--- src/rtl/pe_job_arbiter_if.sv ---
// Request, response and PE-side signals of the shared-PE job arbiter.
// slave = arbiter side, master = requesters/response sink/PE side.
interface pe_job_arbiter_if #(
  parameter int NUM_REQ    = 4,
  parameter int FILT_SIZE  = 3,
  parameter int PSUM_WIDTH = 16
);
  localparam int ID_W = (NUM_REQ > 1) ? $clog2(NUM_REQ) : 1;

  logic [NUM_REQ-1:0]              req_valid;
  logic [NUM_REQ-1:0]              req_ready;
  logic [NUM_REQ*FILT_SIZE*16-1:0] req_ifmap;
  logic [NUM_REQ*FILT_SIZE*16-1:0] req_filt;
  logic                            resp_valid;
  logic                            resp_ready;
  logic [ID_W-1:0]                 resp_id;
  logic [PSUM_WIDTH-1:0]           resp_psum;
  logic                            resp_err;
  logic                            busy;
  logic                            pe_start;
  logic                            pe_done;
  logic [FILT_SIZE*16-1:0]         pe_ifmap;
  logic [FILT_SIZE*16-1:0]         pe_filt;
  logic [PSUM_WIDTH-1:0]           pe_psum;

  modport slave (
    input  req_valid, req_ifmap, req_filt, resp_ready, pe_done, pe_psum,
    output req_ready, resp_valid, resp_id, resp_psum, resp_err, busy,
           pe_start, pe_ifmap, pe_filt
  );

  modport master (
    output req_valid, req_ifmap, req_filt, resp_ready, pe_done, pe_psum,
    input  req_ready, resp_valid, resp_id, resp_psum, resp_err, busy,
           pe_start, pe_ifmap, pe_filt
  );
endinterface

--- src/rtl/pe_job_arbiter.sv ---
// Round-robin scheduler sharing one dot-product PE among NUM_REQ requesters,
// one job in flight, psum returned with requester id and watchdog error flag.
module pe_job_arbiter #(
  parameter int NUM_REQ    = 4,
  parameter int FILT_SIZE  = 3,
  parameter int PSUM_WIDTH = 16,
  parameter int TIMEOUT    = 64
) (
  input logic              clk,
  input logic              rst,
  pe_job_arbiter_if.slave  bus
);
  localparam int ID_W = (NUM_REQ > 1) ? $clog2(NUM_REQ) : 1;
  localparam int OP_W = FILT_SIZE * 16;
  localparam int WD_W = $clog2(TIMEOUT + 1);
  // Last WAIT_* cycle before expiry: RESP lands exactly TIMEOUT cycles after START.
  localparam logic [WD_W-1:0] WD_LAST = WD_W'(TIMEOUT - 2);

  typedef enum logic [2:0] {IDLE, START, WAIT_CLR, WAIT_DONE, RESP} state_t;

  state_t                state;
  logic [ID_W-1:0]       rr_ptr;
  logic [ID_W-1:0]       job_id;
  logic [ID_W-1:0]       grant_id;
  logic                  grant_vld;
  logic [OP_W-1:0]       sel_ifmap;
  logic [OP_W-1:0]       sel_filt;
  logic [OP_W-1:0]       ifmap_q;
  logic [OP_W-1:0]       filt_q;
  logic [WD_W-1:0]       wd_cnt;
  logic                  pe_start_q;
  logic                  resp_valid_q;
  logic                  resp_err_q;
  logic [PSUM_WIDTH-1:0] resp_psum_q;

  always_comb begin : rr_pick
    logic [ID_W:0] pos;
    grant_vld = 1'b0;
    grant_id  = '0;
    sel_ifmap = '0;
    sel_filt  = '0;
    pos       = '0;
    for (int i = 0; i < NUM_REQ; i++) begin
      pos = {1'b0, rr_ptr} + (ID_W+1)'(i);
      if (pos >= (ID_W+1)'(NUM_REQ)) pos = pos - (ID_W+1)'(NUM_REQ);
      if (!grant_vld && bus.req_valid[pos[ID_W-1:0]]) begin
        grant_vld = 1'b1;
        grant_id  = pos[ID_W-1:0];
      end
    end
    for (int r = 0; r < NUM_REQ; r++) begin
      if (grant_id == ID_W'(r)) begin
        sel_ifmap = bus.req_ifmap[r*OP_W +: OP_W];
        sel_filt  = bus.req_filt[r*OP_W +: OP_W];
      end
    end
  end

  always_ff @(posedge clk) begin
    if (rst) begin
      state        <= IDLE;
      rr_ptr       <= '0;
      job_id       <= '0;
      ifmap_q      <= '0;
      filt_q       <= '0;
      wd_cnt       <= '0;
      pe_start_q   <= 1'b0;
      resp_valid_q <= 1'b0;
      resp_err_q   <= 1'b0;
      resp_psum_q  <= '0;
    end else begin
      case (state)
        IDLE: begin
          if (grant_vld) begin
            ifmap_q    <= sel_ifmap;
            filt_q     <= sel_filt;
            job_id     <= grant_id;
            rr_ptr     <= (grant_id == ID_W'(NUM_REQ - 1)) ? '0 : grant_id + 1'b1;
            pe_start_q <= 1'b1;
            state      <= START;
          end
        end
        START: begin
          pe_start_q <= 1'b0;
          wd_cnt     <= '0;
          state      <= WAIT_CLR;
        end
        WAIT_CLR, WAIT_DONE: begin
          // Done is only honoured after it has been seen low, so a PE still
          // showing the previous job's done cannot complete this one.
          if (state == WAIT_DONE && bus.pe_done) begin
            resp_psum_q  <= bus.pe_psum;
            resp_err_q   <= 1'b0;
            resp_valid_q <= 1'b1;
            state        <= RESP;
          end else if (wd_cnt == WD_LAST) begin
            resp_psum_q  <= '0;
            resp_err_q   <= 1'b1;
            resp_valid_q <= 1'b1;
            state        <= RESP;
          end else begin
            wd_cnt <= wd_cnt + 1'b1;
            if (state == WAIT_CLR && !bus.pe_done) state <= WAIT_DONE;
          end
        end
        RESP: begin
          if (bus.resp_ready) begin
            resp_valid_q <= 1'b0;
            state        <= IDLE;
          end
        end
        default: state <= IDLE;
      endcase
    end
  end

  assign bus.req_ready  = (state == IDLE && grant_vld) ? (NUM_REQ'(1) << grant_id) : '0;
  assign bus.resp_valid = resp_valid_q;
  assign bus.resp_id    = job_id;
  assign bus.resp_psum  = resp_psum_q;
  assign bus.resp_err   = resp_err_q;
  assign bus.busy       = (state != IDLE);
  assign bus.pe_start   = pe_start_q;
  assign bus.pe_ifmap   = ifmap_q;
  assign bus.pe_filt    = filt_q;
endmodule

--- src/flat_wrapper.sv ---
// flat-port wrapper written by rule: the top's interface ports become plain ports
module pe_job_arbiter_flat 
#(
  parameter int NUM_REQ    = 4,
  parameter int FILT_SIZE  = 3,
  parameter int PSUM_WIDTH = 16,
  parameter int TIMEOUT    = 64
)
  (clk, rst, bus_req_valid, bus_req_ifmap, bus_req_filt, bus_resp_ready, bus_pe_done, bus_pe_psum, bus_req_ready, bus_resp_valid, bus_resp_id, bus_resp_psum, bus_resp_err, bus_busy, bus_pe_start, bus_pe_ifmap, bus_pe_filt);
  pe_job_arbiter_if #(.NUM_REQ(NUM_REQ), .FILT_SIZE(FILT_SIZE), .PSUM_WIDTH(PSUM_WIDTH)) bus_i ();
  input logic clk;
  input logic rst;
  input wire logic [$bits(bus_i.req_valid)-1:0] bus_req_valid;
  input wire logic [$bits(bus_i.req_ifmap)-1:0] bus_req_ifmap;
  input wire logic [$bits(bus_i.req_filt)-1:0] bus_req_filt;
  input wire logic [$bits(bus_i.resp_ready)-1:0] bus_resp_ready;
  input wire logic [$bits(bus_i.pe_done)-1:0] bus_pe_done;
  input wire logic [$bits(bus_i.pe_psum)-1:0] bus_pe_psum;
  output wire logic [$bits(bus_i.req_ready)-1:0] bus_req_ready;
  output wire logic [$bits(bus_i.resp_valid)-1:0] bus_resp_valid;
  output wire logic [$bits(bus_i.resp_id)-1:0] bus_resp_id;
  output wire logic [$bits(bus_i.resp_psum)-1:0] bus_resp_psum;
  output wire logic [$bits(bus_i.resp_err)-1:0] bus_resp_err;
  output wire logic [$bits(bus_i.busy)-1:0] bus_busy;
  output wire logic [$bits(bus_i.pe_start)-1:0] bus_pe_start;
  output wire logic [$bits(bus_i.pe_ifmap)-1:0] bus_pe_ifmap;
  output wire logic [$bits(bus_i.pe_filt)-1:0] bus_pe_filt;
  assign bus_i.req_valid = bus_req_valid;
  assign bus_i.req_ifmap = bus_req_ifmap;
  assign bus_i.req_filt = bus_req_filt;
  assign bus_i.resp_ready = bus_resp_ready;
  assign bus_i.pe_done = bus_pe_done;
  assign bus_i.pe_psum = bus_pe_psum;
  assign bus_req_ready = bus_i.req_ready;
  assign bus_resp_valid = bus_i.resp_valid;
  assign bus_resp_id = bus_i.resp_id;
  assign bus_resp_psum = bus_i.resp_psum;
  assign bus_resp_err = bus_i.resp_err;
  assign bus_busy = bus_i.busy;
  assign bus_pe_start = bus_i.pe_start;
  assign bus_pe_ifmap = bus_i.pe_ifmap;
  assign bus_pe_filt = bus_i.pe_filt;
  pe_job_arbiter #(.NUM_REQ(NUM_REQ), .FILT_SIZE(FILT_SIZE), .PSUM_WIDTH(PSUM_WIDTH), .TIMEOUT(TIMEOUT)) u_core (.clk(clk), .rst(rst), .bus(bus_i));
endmodule
--- config.mk ---
export PLATFORM = asap7
export DESIGN_NAME = pe_job_arbiter_flat
export DESIGN_NICKNAME = d
export VERILOG_FILES = /design/src/rtl/pe_job_arbiter_if.sv /design/src/rtl/pe_job_arbiter.sv /design/src/flat_wrapper.sv
export SDC_FILE = /design/constraint.sdc
export NUM_CORES = 1
export LEC_CHECK = 0
export BUFFER_PORTS_ARGS = -buffer_cell BUFx2_ASAP7_75t_R
export CAP_MARGIN = 20
export CORE_ASPECT_RATIO = 0.5
export CORE_MARGIN = 0.5
export CORE_UTILIZATION = 40
export CORNER = TC
export CTS_CLUSTER_DIAMETER = 25
export DETAILED_ROUTE_END_ITERATION = 16
export HOLD_SLACK_MARGIN = 5.0
export PLACE_DENSITY_LB_ADDON = 0.12
export REMOVE_ABC_BUFFERS = 1
export SLEW_MARGIN = 20
export SYNTH_ARGS = -nofsm -noshare
export SYNTH_HDL_FRONTEND = slang
export SYNTH_SLANG_ARGS = --single-unit
--- constraint.sdc ---
# times in ps, capacitances in fF
create_clock -name clk -period 395 [get_ports clk]
set_clock_uncertainty 10 [all_clocks]
set_input_delay 19.75 -clock clk [delete_from_list [all_inputs] [get_ports clk]]
set_output_delay 19.75 -clock clk [all_outputs]
set_load 3 [all_outputs]
==> results list, run 1 <==
- Outcome: completed
- Total inserted antenna cells: 0
- Floorplan die height: 16.8 um
* Global router's overall resource usage: 15.0%
- Number of buffers and inverters on the critical path: 5
- Max Root-Sink Buffers: 2
* Maxcap violations: 0
- For the worst setup path, the data required time is 451 ps.
- Setup violations remaining at the end of the flow were counted as 0.
* Cts bufs inserted: 17
- The synthesized design spends more area on one cell type than any other, namely OA31x2_ASAP7_75t_R.
- Clock-pin slew reported for the worst setup and hold paths after clock tree synthesis: 15 ps
* Switching power of the nets: 1.35 mW
- The via count of the first global-routing pass is 19,200.
- In this run the worst path has a maximum fanout of 50.
* Maximum number of pins on one net before global-route repair: 140
* Sort of element at the end of the critical path: register
* Number of sinks handled by clock tree synthesis: 129
- The worst setup path is of the register to register kind.
- CP Data Arrival Time: 444 ps
- Routability-driven placement finished with a final weighted congestion of 0.581.
- Switching share of power: 39.5%
- Final ANT Viol Nets: 0
* Cell Chain, Critical Path: AND2x4 > AO21x2 > AOI211x1 > BUFx3 > BUFx3 > BUFx16f > AND2x2 > BUFx2 > OA31x2 > BUFx2
* FFs w/ async S/R, synth: 0%
- Avg Vias per Cell: 8.07
* Worst min-delay path startpoint: bus_req_ifmap[76]
* Remaining routing DRC violations: 0
- The die is 32.5 um wide.
- Cells with a size suffix above 1 make up 75.2% of the layout.
- The setup check on the worst reg-to-reg path leaves a slack of 7 ps.
- Total of warnings raised by yosys: 1
- Cells taking the most area after synthesis: OA31x2_ASAP7_75t_R (24%), DFFHQNx1_ASAP7_75t_R (19%), OA211x2_ASAP7_75t_R (12%)
- During placement, the flow inserted port buffers numbering 529.
- Kind of start point of the critical path: register
- Sequential cells burn 19.0% of the power.
- Worst reg2reg path endpoint: u_core.bus.pe_filt[35]
* Number of instances in the synthesized netlist: 1,549
- Syn-to-layout area delta: 42.8%
* Syn_area_per_cell: 0.128 um^2
- Post-synth design cell area: 199 um^2
* Clock tree from TritonCTS: built
* Violation count after the first detailed-routing iteration: 465
- Placement row count: 58
- Clock latency on the worst-skew pair: 81 ps
- The final layout contains 2,907 nets.
- On the worst path, the slowest cell contributes a delay of 89 ps.
- Total design power: 3.42 mW
- Grt ovf: 0
* Power Internal: 2.07 mW
- Hold endpoint: u_core.bus.pe_ifmap[28]
- Slew Limit Fails: 0
- Of the total power, combinational logic draws 63.3%.
- Boundary pin count: 530
- Summing all placed instances gives a cell area of 233 um^2.
- With fillers left out, the area of the finished cells amounts to 284 um^2.
* Total number of vias: 21,400
- The min-delay analysis places its worst path in the category primary input to register.
- The netlist uses 31 different library cells.
- In the synthesized netlist the dominant register cell turns out to be DFFHQNx1_ASAP7_75t_R.
- After detailed routing, the average wire length per cell comes to 2.69 um.
- Total Negative Setup Slacks: 0 ps
* Hold path depth: 5
* Worst slew pin tran: 250 ps
- Portion of synthesized cell area occupied by the leading cell type: 24.1%
- Synthesized flop and latch total: 129
* Highest ir drop seen on vdd: 7200 uV
- R2R Path Start: u_core.rr_ptr[1]
* Total length of routed wires: 7160 um
* Clock network fraction of total power: 17.6%
* Wire length of the first global-routing pass: 10,300 um
- Achievable clock frequency: 2.58 GHz
* Power density normalized to cell area: 12,000 nW/um^2
- The number of hold-slack violations in the final timing report came to 0.
- Post-DP HPWL: 4400 um
- Crit share post-route: 98.2%
- Core footprint: 493 um^2
- Clock H-tree levels: 4
* Leading post-synthesis cells by instance count: OA31x2_ASAP7_75t_R (219), BUFx2_ASAP7_75t_R (207), OA211x2_ASAP7_75t_R (198)
- RSZ-0062 raised after global routing: true
- Among all cell types in the netlist, the one instantiated most often is OA31x2_ASAP7_75t_R.
* First-pass detailed-route iteration total: 4
- Die Outline Area: 546 um^2
- Critical-path cell with the highest stage delay: DFFHQNx3_ASAP7_75t_R
- On the final layout, the worst hold slack is 7.42 ps.
* Library cell used as clock root buffer: BUFx8_ASAP7_75t_R
- Length in cells of the worst reg-to-reg path: 10
* Largest delay contributor family on the critical path: buffers and inverters
- The share of the Yosys chip area taken by registers is 18.9%.
- Measured against its own limit, the worst slew margin works out to 21.8%.
- Leak Pwr: 241 nW
- Initial standard-cell utilization of the core: 40.3%
- The smallest clock period supported by the final layout is computed as 388 ps.
==> what timing repair did <==
action / CTS / global route
gates cloned: 2 / 2
hold buffers: 423 / 114
setup endpoints to repair: 4 / 10
hold endpoints to repair: 122 / 85
setup buffers: 5 / 14
pin swaps: 3 / 7
gates resized for setup: 18 / 7
==> worst reg2reg max path: cells and delay by family (launching register included) <==
family / cells / stage delay [ps]
simple gates: 2 / 67
flops: 1 / 89
buf+inv: 5 / 114
compound gates: 3 / 94
==> metal layers <==
metal  track usage [%]  routed length [um]
M2                30.9                2360
M3                31.6                3580
M4                2.72                 622
M5                7.76                 601
M6                   0                   0
M7                   0                   0
==> flip-flops by register name (all words and copies together) (netlist names) <==
name,flops
u_core.rr_ptr,2
u_core.bus.resp_id,2
u_core.wd_cnt,7
u_core.bus.resp_err,1
u_core.bus.pe_ifmap,48
u_core.bus.resp_psum,16
u_core.state,3
u_core.bus.pe_start,1
u_core.bus.pe_filt,48
u_core.bus.resp_valid,1
==> power groups by stage <==
stage / combinational, mW / clock, mW / sequential, mW
CTS: 2.09 / 0.605 / 0.649
finish: 2.16 / 0.603 / 0.651
floorplan: 1.29 / 0 / 0.698
global route: 2.23 / 0.619 / 0.655
detailed placement: 1.86 / 0 / 0.659
global placement: 1.86 / 0 / 0.659
==> cell usage in the layout (no fill, tap or decap), drive strengths merged <==
master      n
AND2      171
AO22       16
OR2         2
OA31      219
XNOR2       1
AO221      97
AOI221      1
AOI21       2
OR3         3
AOI211      2
DFFHQN    129
CKINVDC     1
BUF      1166
NOR2        9
AND3       81
NAND2       7
AND4        4
AO31        1
AO211       1
OA21      103
OAI21       6
OR4       144
INV       142
XOR2        1
AO21        5
OA211     198
==> cell type report <==
class                   count  area, um^2
clock inverters            11        1.25
multi-input cells        1074         140
inverters                 132        5.95
well taps                 146        4.26
clock buffers              21        6.74
flip-flops and latches    129        37.7
repair buffers           1145        88.2
fillers                  2745         209
==> logic make-up (layout without fill, tap and decap cells) <==
family          count (synthesis)  count (layout)  share of synthesized area (%)
xor+xnor                        2               2                          0.161
flops                         129             129                           18.9
simple gates                  420             421                           19.6
buf+inv                       347            1309                           10.9
compound gates                651             651                           50.3
==> how the worst max path moves through the flow <==
stage	startpoint	end	slack, ps	depth (start not counted)
CTS	u_core.rr_ptr[1]	bus_req_ready[3]	-3	6
finish	u_core.rr_ptr[1]	u_core.bus.pe_filt[35]	7	10
detailed placement	u_core.rr_ptr[1]	bus_req_ready[3]	44	6
global route	u_core.rr_ptr[1]	bus_req_ready[3]	-6	6
global placement	bus_req_valid[3]	u_core.bus.pe_ifmap[16]	46	7
floorplan	u_core.rr_ptr[1]	u_core.rr_ptr[0]	-790	5
==> per-stage QoR <==
| stage | setup slack [ps] | utilization (%) | std cells |
|---|---|---|---|
| after floorplan | -790 | - | 1334 |
| after global placement | 45.8 | 47.3 | 2066 |
| after detailed placement | 44.2 | 47.3 | 2066 |
| after CTS | -2.76 | 55.6 | 2528 |
| after global routing | -5.71 | 57.6 | 2658 |
| final | 7.13 | 57.6 | 2658 |
(Power assumes the default switching activity.)
==> run 2: changes to the inputs <==
==> constraint.sdc (replaced) <==
# times in ps, capacitances in fF
create_clock -name clk -period 500 [get_ports clk]
set_clock_uncertainty 10 [all_clocks]
set_input_delay 25 -clock clk [delete_from_list [all_inputs] [get_ports clk]]
set_output_delay 25 -clock clk [all_outputs]
set_load 3 [all_outputs]
==> results list, run 2 (synthesis gave the netlist of run 1 again) <==
- Outcome: completed (unchanged)
* Clock H-tree levels: 4 (unchanged)
- The startpoint kind of the worst setup timing path is a register (unchanged).
* Syn-to-layout area delta: 36.1% (was 42.8%)
- The source-to-sink clock delay at the later pin of the worst-skew pair came to 82 ps (was 81 ps).
- The worst path in the final design needs a cycle of 487 ps, including I/O delays and setup.
- The area enclosed by the die boundary is 546 um^2 (unchanged).
- Worst reg2reg path endpoint: u_core.bus.pe_filt[42] (was u_core.bus.pe_filt[35])
* Hold endpoint: u_core.bus.pe_filt[39] (was u_core.bus.pe_ifmap[28])
- Total number of vias: 20,500 (was 21,400)
* Switching power of the nets: 1.04 mW (was 1.35 mW)
- Worst slew pin tran: 250 ps (about the same)
* Worst R2R Setup Slack: 70 ps (was 7 ps)
* Length in cells of the worst reg-to-reg path: 7 (was 10)
- The switching share of power was 40.0% (was 39.5%).
- The global route total overflow is 0 (unchanged).
- Placement row count: 58 (unchanged)
- The count of final setup violators is 0 (unchanged).
* Clock network fraction of total power: 19.4% (was 17.6%)
- The I/O pin count is 530 (unchanged).
* Total inserted antenna cells: 0 (unchanged)
* Total Negative Setup Slacks: 0 ps (unchanged)
- The arrival time reported for the critical path endpoint is 452 ps (was 444 ps).
- The clock-pin slew on the worst setup and hold paths came to 15 ps (about the same).
- The initial core utilization is 40.3% (unchanged).
* First-pass detailed-route iteration total: 4 (unchanged)
- The number of slew-limit violations in the final report was 0 (unchanged).
- Global routing usage on M2: 30.3% (was 30.9%)
* Total length of routed wires: 6990 um (was 7160 um)
* Post-route core utilization: 54.9% (was 57.6%)
- The detailed-route wire length per cell was 2.78 um (was 2.69 um).
- The worst-case setup margin in the final layout is 12.7 ps (was 7.13 ps).
- The detailed router's first-iteration violation count is 560 (was 465).
- Hold Worst Slack: 10.5 ps (was 7.42 ps)
- The largest net degree at the start of global routing was 99 (was 140).
- Final ANT Viol Nets: 0 (unchanged)
* Nets: 2,765 (was 2,907)
- The startpoint of the lowest-slack hold path is bus_req_filt[183] (was bus_req_ifmap[76]).
* M3 Usage GRT: 31.5% (was 31.6%)
- The required time at the endpoint of the critical path was 465 ps (was 451 ps).
- Count of filler cells inserted in the layout: 2,673 (was 2,745)
- Highest ir drop seen on vdd: 5480 uV (was 7200 uV)
- The detailed-route vias per instance came to 8.14 (was 8.07).
- Most crowded layer after global routing: M3 (unchanged)
* Seq. cell area: 37.7 um^2 (unchanged)
* Part of the power in combinational logic: 60.8% (was 63.3%)
* Slowest Stage Delay on Critical Path: 94 ps (was 89 ps)
- The total chip power came to 2.60 mW (was 3.42 mW).
- Critical path type: register to primary output (was register to register)
* Cell Chain, Critical Path: INVx1 > AO21x2 > AOI211x1 > BUFx6f > AND3x1 > BUFx2 (was AND2x4 > AO21x2 > AOI211x1 > BUFx3 > BUFx3 > BUFx16f > AND2x2 > BUFx2 > OA31x2 > BUFx2)
- Share of total power in sequential cells: 19.8% (was 19.0%)
- The deepest clock path buffer count was 2 (unchanged).
- Fraction of final layout cells sized beyond drive strength 1: 73.5% (was 75.2%)
- Crit share post-route: 97.5%
* RSZ-0062 raised after global routing: false (was true)
* Port buffer count: 529 (unchanged)
* Setup crit start: u_core.rr_ptr[1] (unchanged)
* Post-DP HPWL: 4320 um (was 4400 um)
* Core footprint: 493 um^2 (unchanged)
- Hold WC Path Type: primary input to register (unchanged)
* Largest delay contributor family on the critical path: buffers and inverters (unchanged)
- Cts bufs inserted: 17 (unchanged)
* Leak Pwr: 224 nW (was 241 nW)
- Most frequent cells in the layout: BUFx2_ASAP7_75t_R (970), OA31x2_ASAP7_75t_R (219), OA211x2_ASAP7_75t_R (198) (was BUFx2_ASAP7_75t_R (1,063), OA31x2_ASAP7_75t_R (219), OA211x2_ASAP7_75t_R (198)).
- The number of cells traversed by the worst hold path came to 5 (unchanged).
- R2R Path Start: u_core.rr_ptr[1] (unchanged)
- Sort of element at the end of the critical path: primary output (was register)
* Floorplan die height: 16.8 um (unchanged)
- Remaining routing DRC violations: 0 (unchanged)
* GP Congestion: 0.562 (was 0.581)
- The global-route wire length before repair is 10,200 um (was 10,300 um).
- The root buffer cell is BUFx8_ASAP7_75t_R (unchanged).
- The areal power density over the cells is 9590 nW/um^2 (was 12,000 nW/um^2).
- The internal power summed over all cells was 1.56 mW (was 2.07 mW).
- The via count of the first global-routing pass came to 19,200 (about the same).
- M4 usage: 3.05% (was 2.72%)
* Number of buffers and inverters on the critical path: 3 (was 5)
- The number of hold-slack violations in the final timing report is 0 (unchanged).
* Achievable clock frequency: 2.05 GHz
- The number of violations of the max-capacitance limit is 0 (unchanged).
* Most frequent standard cell in the layout excluding fill and tap cells: BUFx2_ASAP7_75t_R (unchanged)
- The post-place setup slack came to 73.5 ps (was 44.2 ps).
- Rel. slew slack: 21.7% (was 21.8%)
- X dimension of the die: 32.5 um (unchanged)
* Number of sinks handled by clock tree synthesis: 129 (unchanged)
* Combined area of the multi-input logic cells: 140 um^2 (about the same)
- The clock tree from TritonCTS is built (unchanged).
- The biggest fanout along the worst timing path is 58 (was 50).
- The slowest stage cell on the critical path is DFFHQNx3_ASAP7_75t_R (unchanged).
- Global router's overall resource usage: 14.9% (was 15.0%)
==> run 2: worst max path at each step <==
| stage | endpoint | slack [ps] | depth (start not counted) |
|---|---|---|---|
| global route | bus_req_ready[3] | 0.01 | 6 |
| global placement | u_core.bus.pe_ifmap[35] | 75 | 6 |
| floorplan | u_core.rr_ptr[0] | -685 | 5 |
| detailed placement | u_core.bus.pe_ifmap[14] | 74 | 6 |
| CTS | bus_req_ready[0] | 17 | 6 |
| finish | bus_req_ready[3] | 13 | 6 |
==> run 2: area by class of cell <==
type / instances / share of cell area [%]
clock inverter: 9 / 0.345
inverter: 132 / 2.18
sequential: 129 / 13.9
tap: 146 / 1.57
timing repair buffer: 1004 / 27.7
multi-input combinational: 1073 / 51.6
clock buffer: 23 / 2.71
==> run 2: timing repair <==
| item | 4_1_cts | 5_1_grt |
|---|---|---|
| gates cloned | 0 | 0 |
| gates resized for setup | 0 | 2 |
| setup buffers | 1 | 0 |
| endpoints found under the hold margin | 122 | 25 |
| endpoints found under the setup margin | 3 | 1 |
| hold buffers | 416 | 25 |
==> run 2: power groups by stage <==
stage | registers, mW | clock network, mW | logic, mW
after global placement | 0.527 | 0 | 1.42
final | 0.514 | 0.504 | 1.58
after CTS | 0.514 | 0.505 | 1.56
after floorplan | 0.562 | 0 | 1.05
after global routing | 0.518 | 0.516 | 1.63
after detailed placement | 0.527 | 0 | 1.42
==> run 2: worst register-to-register path, stage delays in order, from the launching register on <==
cell and delay, ps:
DFFHQNx3_ASAP7_75t_R 94, INVx1_ASAP7_75t_R 39, AND3x4_ASAP7_75t_R 66, AO211x2_ASAP7_75t_R 54, BUFx3_ASAP7_75t_R 53, AND2x2_ASAP7_75t_R 54, OA31x2_ASAP7_75t_R 26, BUFx2_ASAP7_75t_R 18
==> run 2: metal layers <==
layer	share of wire [%]	wire, um
M5	8.5	596
M4	8.0	561
M6	0	0
M7	0	0
M2	34	2350
M3	50	3490
==> run 2: metrics by stage <==
stage               instance area [um^2]  std cells
detailed placement                   230       2042
global placement                     230       2042
finish                               271       2516
floorplan                            183       1334
global route                         271       2516
CTS                                  269       2491
==> run 3: changes to the inputs <==
--- a/config.mk
+++ b/config.mk
@@ -5,6 +5,7 @@
 export SDC_FILE = /design/constraint.sdc
 export NUM_CORES = 1
 export LEC_CHECK = 0
+export ABC_AREA = 1
 export BUFFER_PORTS_ARGS = -buffer_cell BUFx2_ASAP7_75t_R
 export CAP_MARGIN = 20
 export CORE_ASPECT_RATIO = 0.5
==> results list, run 3 <==
- The final-layout fill cell count was 2,387 (was 2,673).
* Syn-to-layout area delta: 55.9% (was 36.1%)
* Post-route minimum period: 486 ps (was 487 ps)
* Combined area of the multi-input logic cells: 102 um^2 (was 140 um^2)
* Synth unique cells: 27 (was 31)
* Setup crit start: u_core.rr_ptr[0] (was u_core.rr_ptr[1])
* RSZ-0062 raised after global routing: true (was false)
- Achievable clock frequency: 2.06 GHz (was 2.05 GHz)
- The biggest fanout along the worst timing path came to 42 (was 58).
- Total number of vias: 17,000 (was 20,500)
- The first-pass iteration count of the detailed router was 4 (unchanged).
- The number of warning messages in the yosys log was 1 (unchanged).
- Most frequent cells in the layout: BUFx2_ASAP7_75t_R (1,150), INVx1_ASAP7_75t_R (388), NOR3x1_ASAP7_75t_R (149) (was BUFx2_ASAP7_75t_R (970), OA31x2_ASAP7_75t_R (219), OA211x2_ASAP7_75t_R (198))
- Crit share post-route: 97.3% (was 97.5%)
- Outcome: completed (unchanged).
* Hold Worst Slack: 3.64 ps (was 10.5 ps)
* Nets: 3,025 (was 2,765)
- Share of synthesized cell area in and, or, nand and nor gates: 39.3% (was 19.6%)
- Remaining routing DRC violations: 0 (unchanged)
* Cell accounting for the most synthesized area: DFFHQNx1_ASAP7_75t_R (was OA31x2_ASAP7_75t_R)
* Boundary pin count: 530 (unchanged)
- The worst reg2reg path endpoint is u_core.bus.pe_filt[16] (was u_core.bus.pe_filt[42]).
- The number of inserted diodes came to 0 (unchanged).
* Port buffer count: 529 (unchanged)
- The number of hold-slack violations in the final timing report came to 0 (unchanged).
- The post-synthesis instance total was 1,510 (was 1,549).
- Grt ovf: 0 (unchanged)
- The most frequent standard cell in the layout excluding fill and tap cells is BUFx2_ASAP7_75t_R (unchanged).
- Synthesized-area fraction occupied by adder cells: 0% (unchanged)
- The largest net degree at the start of global routing came to 81 (was 99).
* Post-route cell area: 258 um^2 (was 271 um^2)
- The total track usage is 13.0% (was 14.9%).
- Wire length of the first global-routing pass: 7690 um (was 10,200 um)
- The detailed-route vias per instance is 6.14 (was 8.14).
* Routed length per instance: 1.83 um (was 2.78 um)
* GP Congestion: 0.564 (was 0.562)
- The total negative slack for setup checks was 0 ps (unchanged).
- CP Data Arrival Time: 451 ps (was 452 ps)
* Violation count after the first detailed-routing iteration: 194 (was 560)
* Last element of the critical path: bus_req_ready[0] (was bus_req_ready[3])
- The routed wire length was 5050 um (was 6990 um).
- The most used flip-flop cell after synthesis is DFFHQNx1_ASAP7_75t_R (unchanged).
- The area of the mapped netlist came to 166 um^2 (was 199 um^2).
* Post-DP HPWL: 3520 um (was 4320 um)
- Post-Place Worst Slack: 32.5 ps (was 73.5 ps)
- The type of destination of the critical path is a primary output (unchanged).
- The worst-case setup margin in the final layout came to 13.6 ps (was 12.7 ps).
- The number of slew-limit violations in the final report was 0 (unchanged).
* Area after DPL: 204 um^2 (was 230 um^2)
- The required time at the endpoint of the critical path came to 465 ps (about the same).
- The source-to-sink clock delay at the later pin of the worst-skew pair came to 81 ps (was 82 ps).
- The share of the synthesized area in compound gates (AO/OA/AOI/OAI) came to 21.5% (was 50.3%).
- The deepest clock path buffer count is 2 (unchanged).
* Critical-path cell with the highest stage delay: DFFHQNx2_ASAP7_75t_R (was DFFHQNx3_ASAP7_75t_R)
* Portion of the post-synthesis area used by sequential elements: 22.7% (was 18.9%)
- The maximum single-stage delay on the critical path came to 82 ps (was 94 ps).
- Cells taking the most area after synthesis: DFFHQNx1_ASAP7_75t_R (23%), NOR3x1_ASAP7_75t_R (14%), INVx1_ASAP7_75t_R (10%) (was OA31x2_ASAP7_75t_R (24%), DFFHQNx1_ASAP7_75t_R (19%), OA211x2_ASAP7_75t_R (12%))
* Critical path type: register to primary output (unchanged)
* Fraction of final layout cells sized beyond drive strength 1: 51.7% (was 73.5%)
- The number of levels the H-tree was split into was 4 (unchanged).
* Syn_area_per_cell: 0.110 um^2 (was 0.128 um^2)
* Placement row count: 53 (was 58)
- The area of the core is 411 um^2 (was 493 um^2).
- The chip width came to 29.8 um (was 32.5 um).
* Clock tree from TritonCTS: built (unchanged)
- Finish-stage setup viols: 0 (unchanged)
* FFs w/ async S/R, synth: 0% (unchanged)
- The worst slew slack as a fraction of its limit came to 23.2% (was 21.7%).
- The source of the worst register-to-register timing path is u_core.rr_ptr[0] (was u_core.rr_ptr[1]).
- The startpoint kind of the worst setup timing path is a register (unchanged).
- Portion of synthesized cell area occupied by the leading cell type: 22.7% (was 24.1%)
- The post-synthesis sequential element count came to 129 (unchanged).
* Main combinational cell family by area after synthesis: simple AND/OR/NAND/NOR gates (was compound AO/OA/AOI/OAI gates)
* Final ANT Viol Nets: 0 (unchanged)
* Worst slew pin tran: 246 ps (was 250 ps)
* Leading post-synthesis cells by instance count: INVx1_ASAP7_75t_R (389), NOR3x1_ASAP7_75t_R (149), DFFHQNx1_ASAP7_75t_R (129) (was OA31x2_ASAP7_75t_R (219), BUFx2_ASAP7_75t_R (207), OA211x2_ASAP7_75t_R (198))
* Length in cells of the worst reg-to-reg path: 15 (was 7)
* Share of the synthesized netlist area taken by xor and xnor gates: 0.387% (was 0.161%)
- Cts bufs inserted: 17 (unchanged)
- Floorplan die height: 15.4 um (was 16.8 um)
* Most common cell in the synthesized netlist: INVx1_ASAP7_75t_R (was OA31x2_ASAP7_75t_R)
* Worst R2R Setup Slack: 19 ps (was 70 ps)
* Initial standard-cell utilization of the core: 40.3% (about the same)
- The clock-pin slew on the worst setup and hold paths came to 13 ps (was 15 ps).
* Cell Chain, Critical Path: INVx4 > NAND2x1 > AOI21x1 > INVx1 > AOI21x1 > AOI21x1 > NAND2x2 > BUFx24 > NOR2x1 > BUFx2 (was INVx1 > AO21x2 > AOI211x1 > BUFx6f > AND3x1 > BUFx2)
- Number of global-route vias before repair: 16,600 (was 19,200)
- Maxcap violations: 0 (unchanged)
* Hold WC Path Type: primary input to register (unchanged)
- Seq. cell area: 37.6 um^2 (was 37.7 um^2)
* Cell repeated most along the worst path: AOI21x1_ASAP7_75t_R
* Die Outline Area: 458 um^2 (was 546 um^2)
- Library cell used as clock root buffer: BUFx8_ASAP7_75t_R (unchanged)
- Number of sinks handled by clock tree synthesis: 129 (unchanged)
==> run 3: cell count changes in the layout (fill, tap and decap cells not counted), moves of 117 or more <==
| cell | before | now |
|---|---|---|
| BUFx2_ASAP7_75t_R | 970 | 1150 |
| NOR3x1_ASAP7_75t_R | 0 | 149 |
| AND2x2_ASAP7_75t_R | 171 | 20 |
| INVx1_ASAP7_75t_R | 127 | 388 |
| NOR2x1_ASAP7_75t_R | 9 | 126 |
| OA211x2_ASAP7_75t_R | 198 | 3 |
| OR4x1_ASAP7_75t_R | 144 | 0 |
| OA31x2_ASAP7_75t_R | 219 | 0 |
==> run 3: worst max-delay path, delay by kind of cell, from the launching register on <==
kind / cells / cell delay, ps
simple gates: 3 / 77
compound gates: 3 / 62
flops: 1 / 82
buf+inv: 4 / 121
==> run 3: metal layers <==
layer | part of all wire (%) | GRT usage, % | wire length, um
M5 | 6.9 | 5.68 | 347
M6 | 0.099 | 0.180 | 5
M3 | 52 | 28.3 | 2630
M2 | 33 | 25.4 | 1680
M7 | 0 | 0 | 0
M4 | 7.7 | 3.74 | 388
==> run 3: what timing repair did <==
action / in CTS / in global routing
endpoints found under the hold margin: 120 / 98
gates cloned: 1 / 0
endpoints found under the setup margin: 4 / 4
setup buffers: 3 / 3
gates resized for setup: 5 / 3
hold buffers: 430 / 188
pin swaps: 1 / 1
==> run 3: layout make-up <==
type	count	share of cell area, %
clock buffers	28	2.93
well taps	133	1.50
flip-flops and latches	129	14.6
inverters	390	6.64
multi-input cells	885	39.4
repair buffers	1194	34.8
clock inverters	4	0.124
==> run 3: logic make-up (layout without fill, tap and decap cells) <==
group / Yosys count / in the layout
AND/OR/NAND/NOR: 539 / 539
buffers and inverters: 496 / 1616
XOR/XNOR: 4 / 4
flip-flops: 129 / 129
AO/OA/AOI/OAI: 342 / 342
==> run 3: per-stage QoR <==
stage / util, % / std cells
after floorplan: - / 1404
after global placement: 49.6 / 2106
after detailed placement: 49.6 / 2106
after CTS: 59.4 / 2572
after global routing: 62.8 / 2763
final: 62.8 / 2763
==> run 3: how the worst min path moves through the flow <==
stage / start / slack, ps / cells after the start / end
2_1_floorplan: rst / 10 / 1 / u_core.bus.resp_id[1]
6_report: bus_req_ifmap[187] / 4 / 6 / u_core.bus.pe_ifmap[43]
5_1_grt: bus_req_ifmap[187] / 4 / 6 / u_core.bus.pe_ifmap[43]
4_1_cts: bus_req_ifmap[130] / -15 / 5 / u_core.bus.pe_ifmap[34]
3_3_place_gp: u_core.wd_cnt[3] / 44 / 1 / u_core.wd_cnt[3]
3_5_place_dp: u_core.wd_cnt[3] / 44 / 1 / u_core.wd_cnt[3]
Power of run 3 is left out: the tool's default activity adds up to more than one toggle a clock period on the data nets, which glitch-free logic cannot reach.
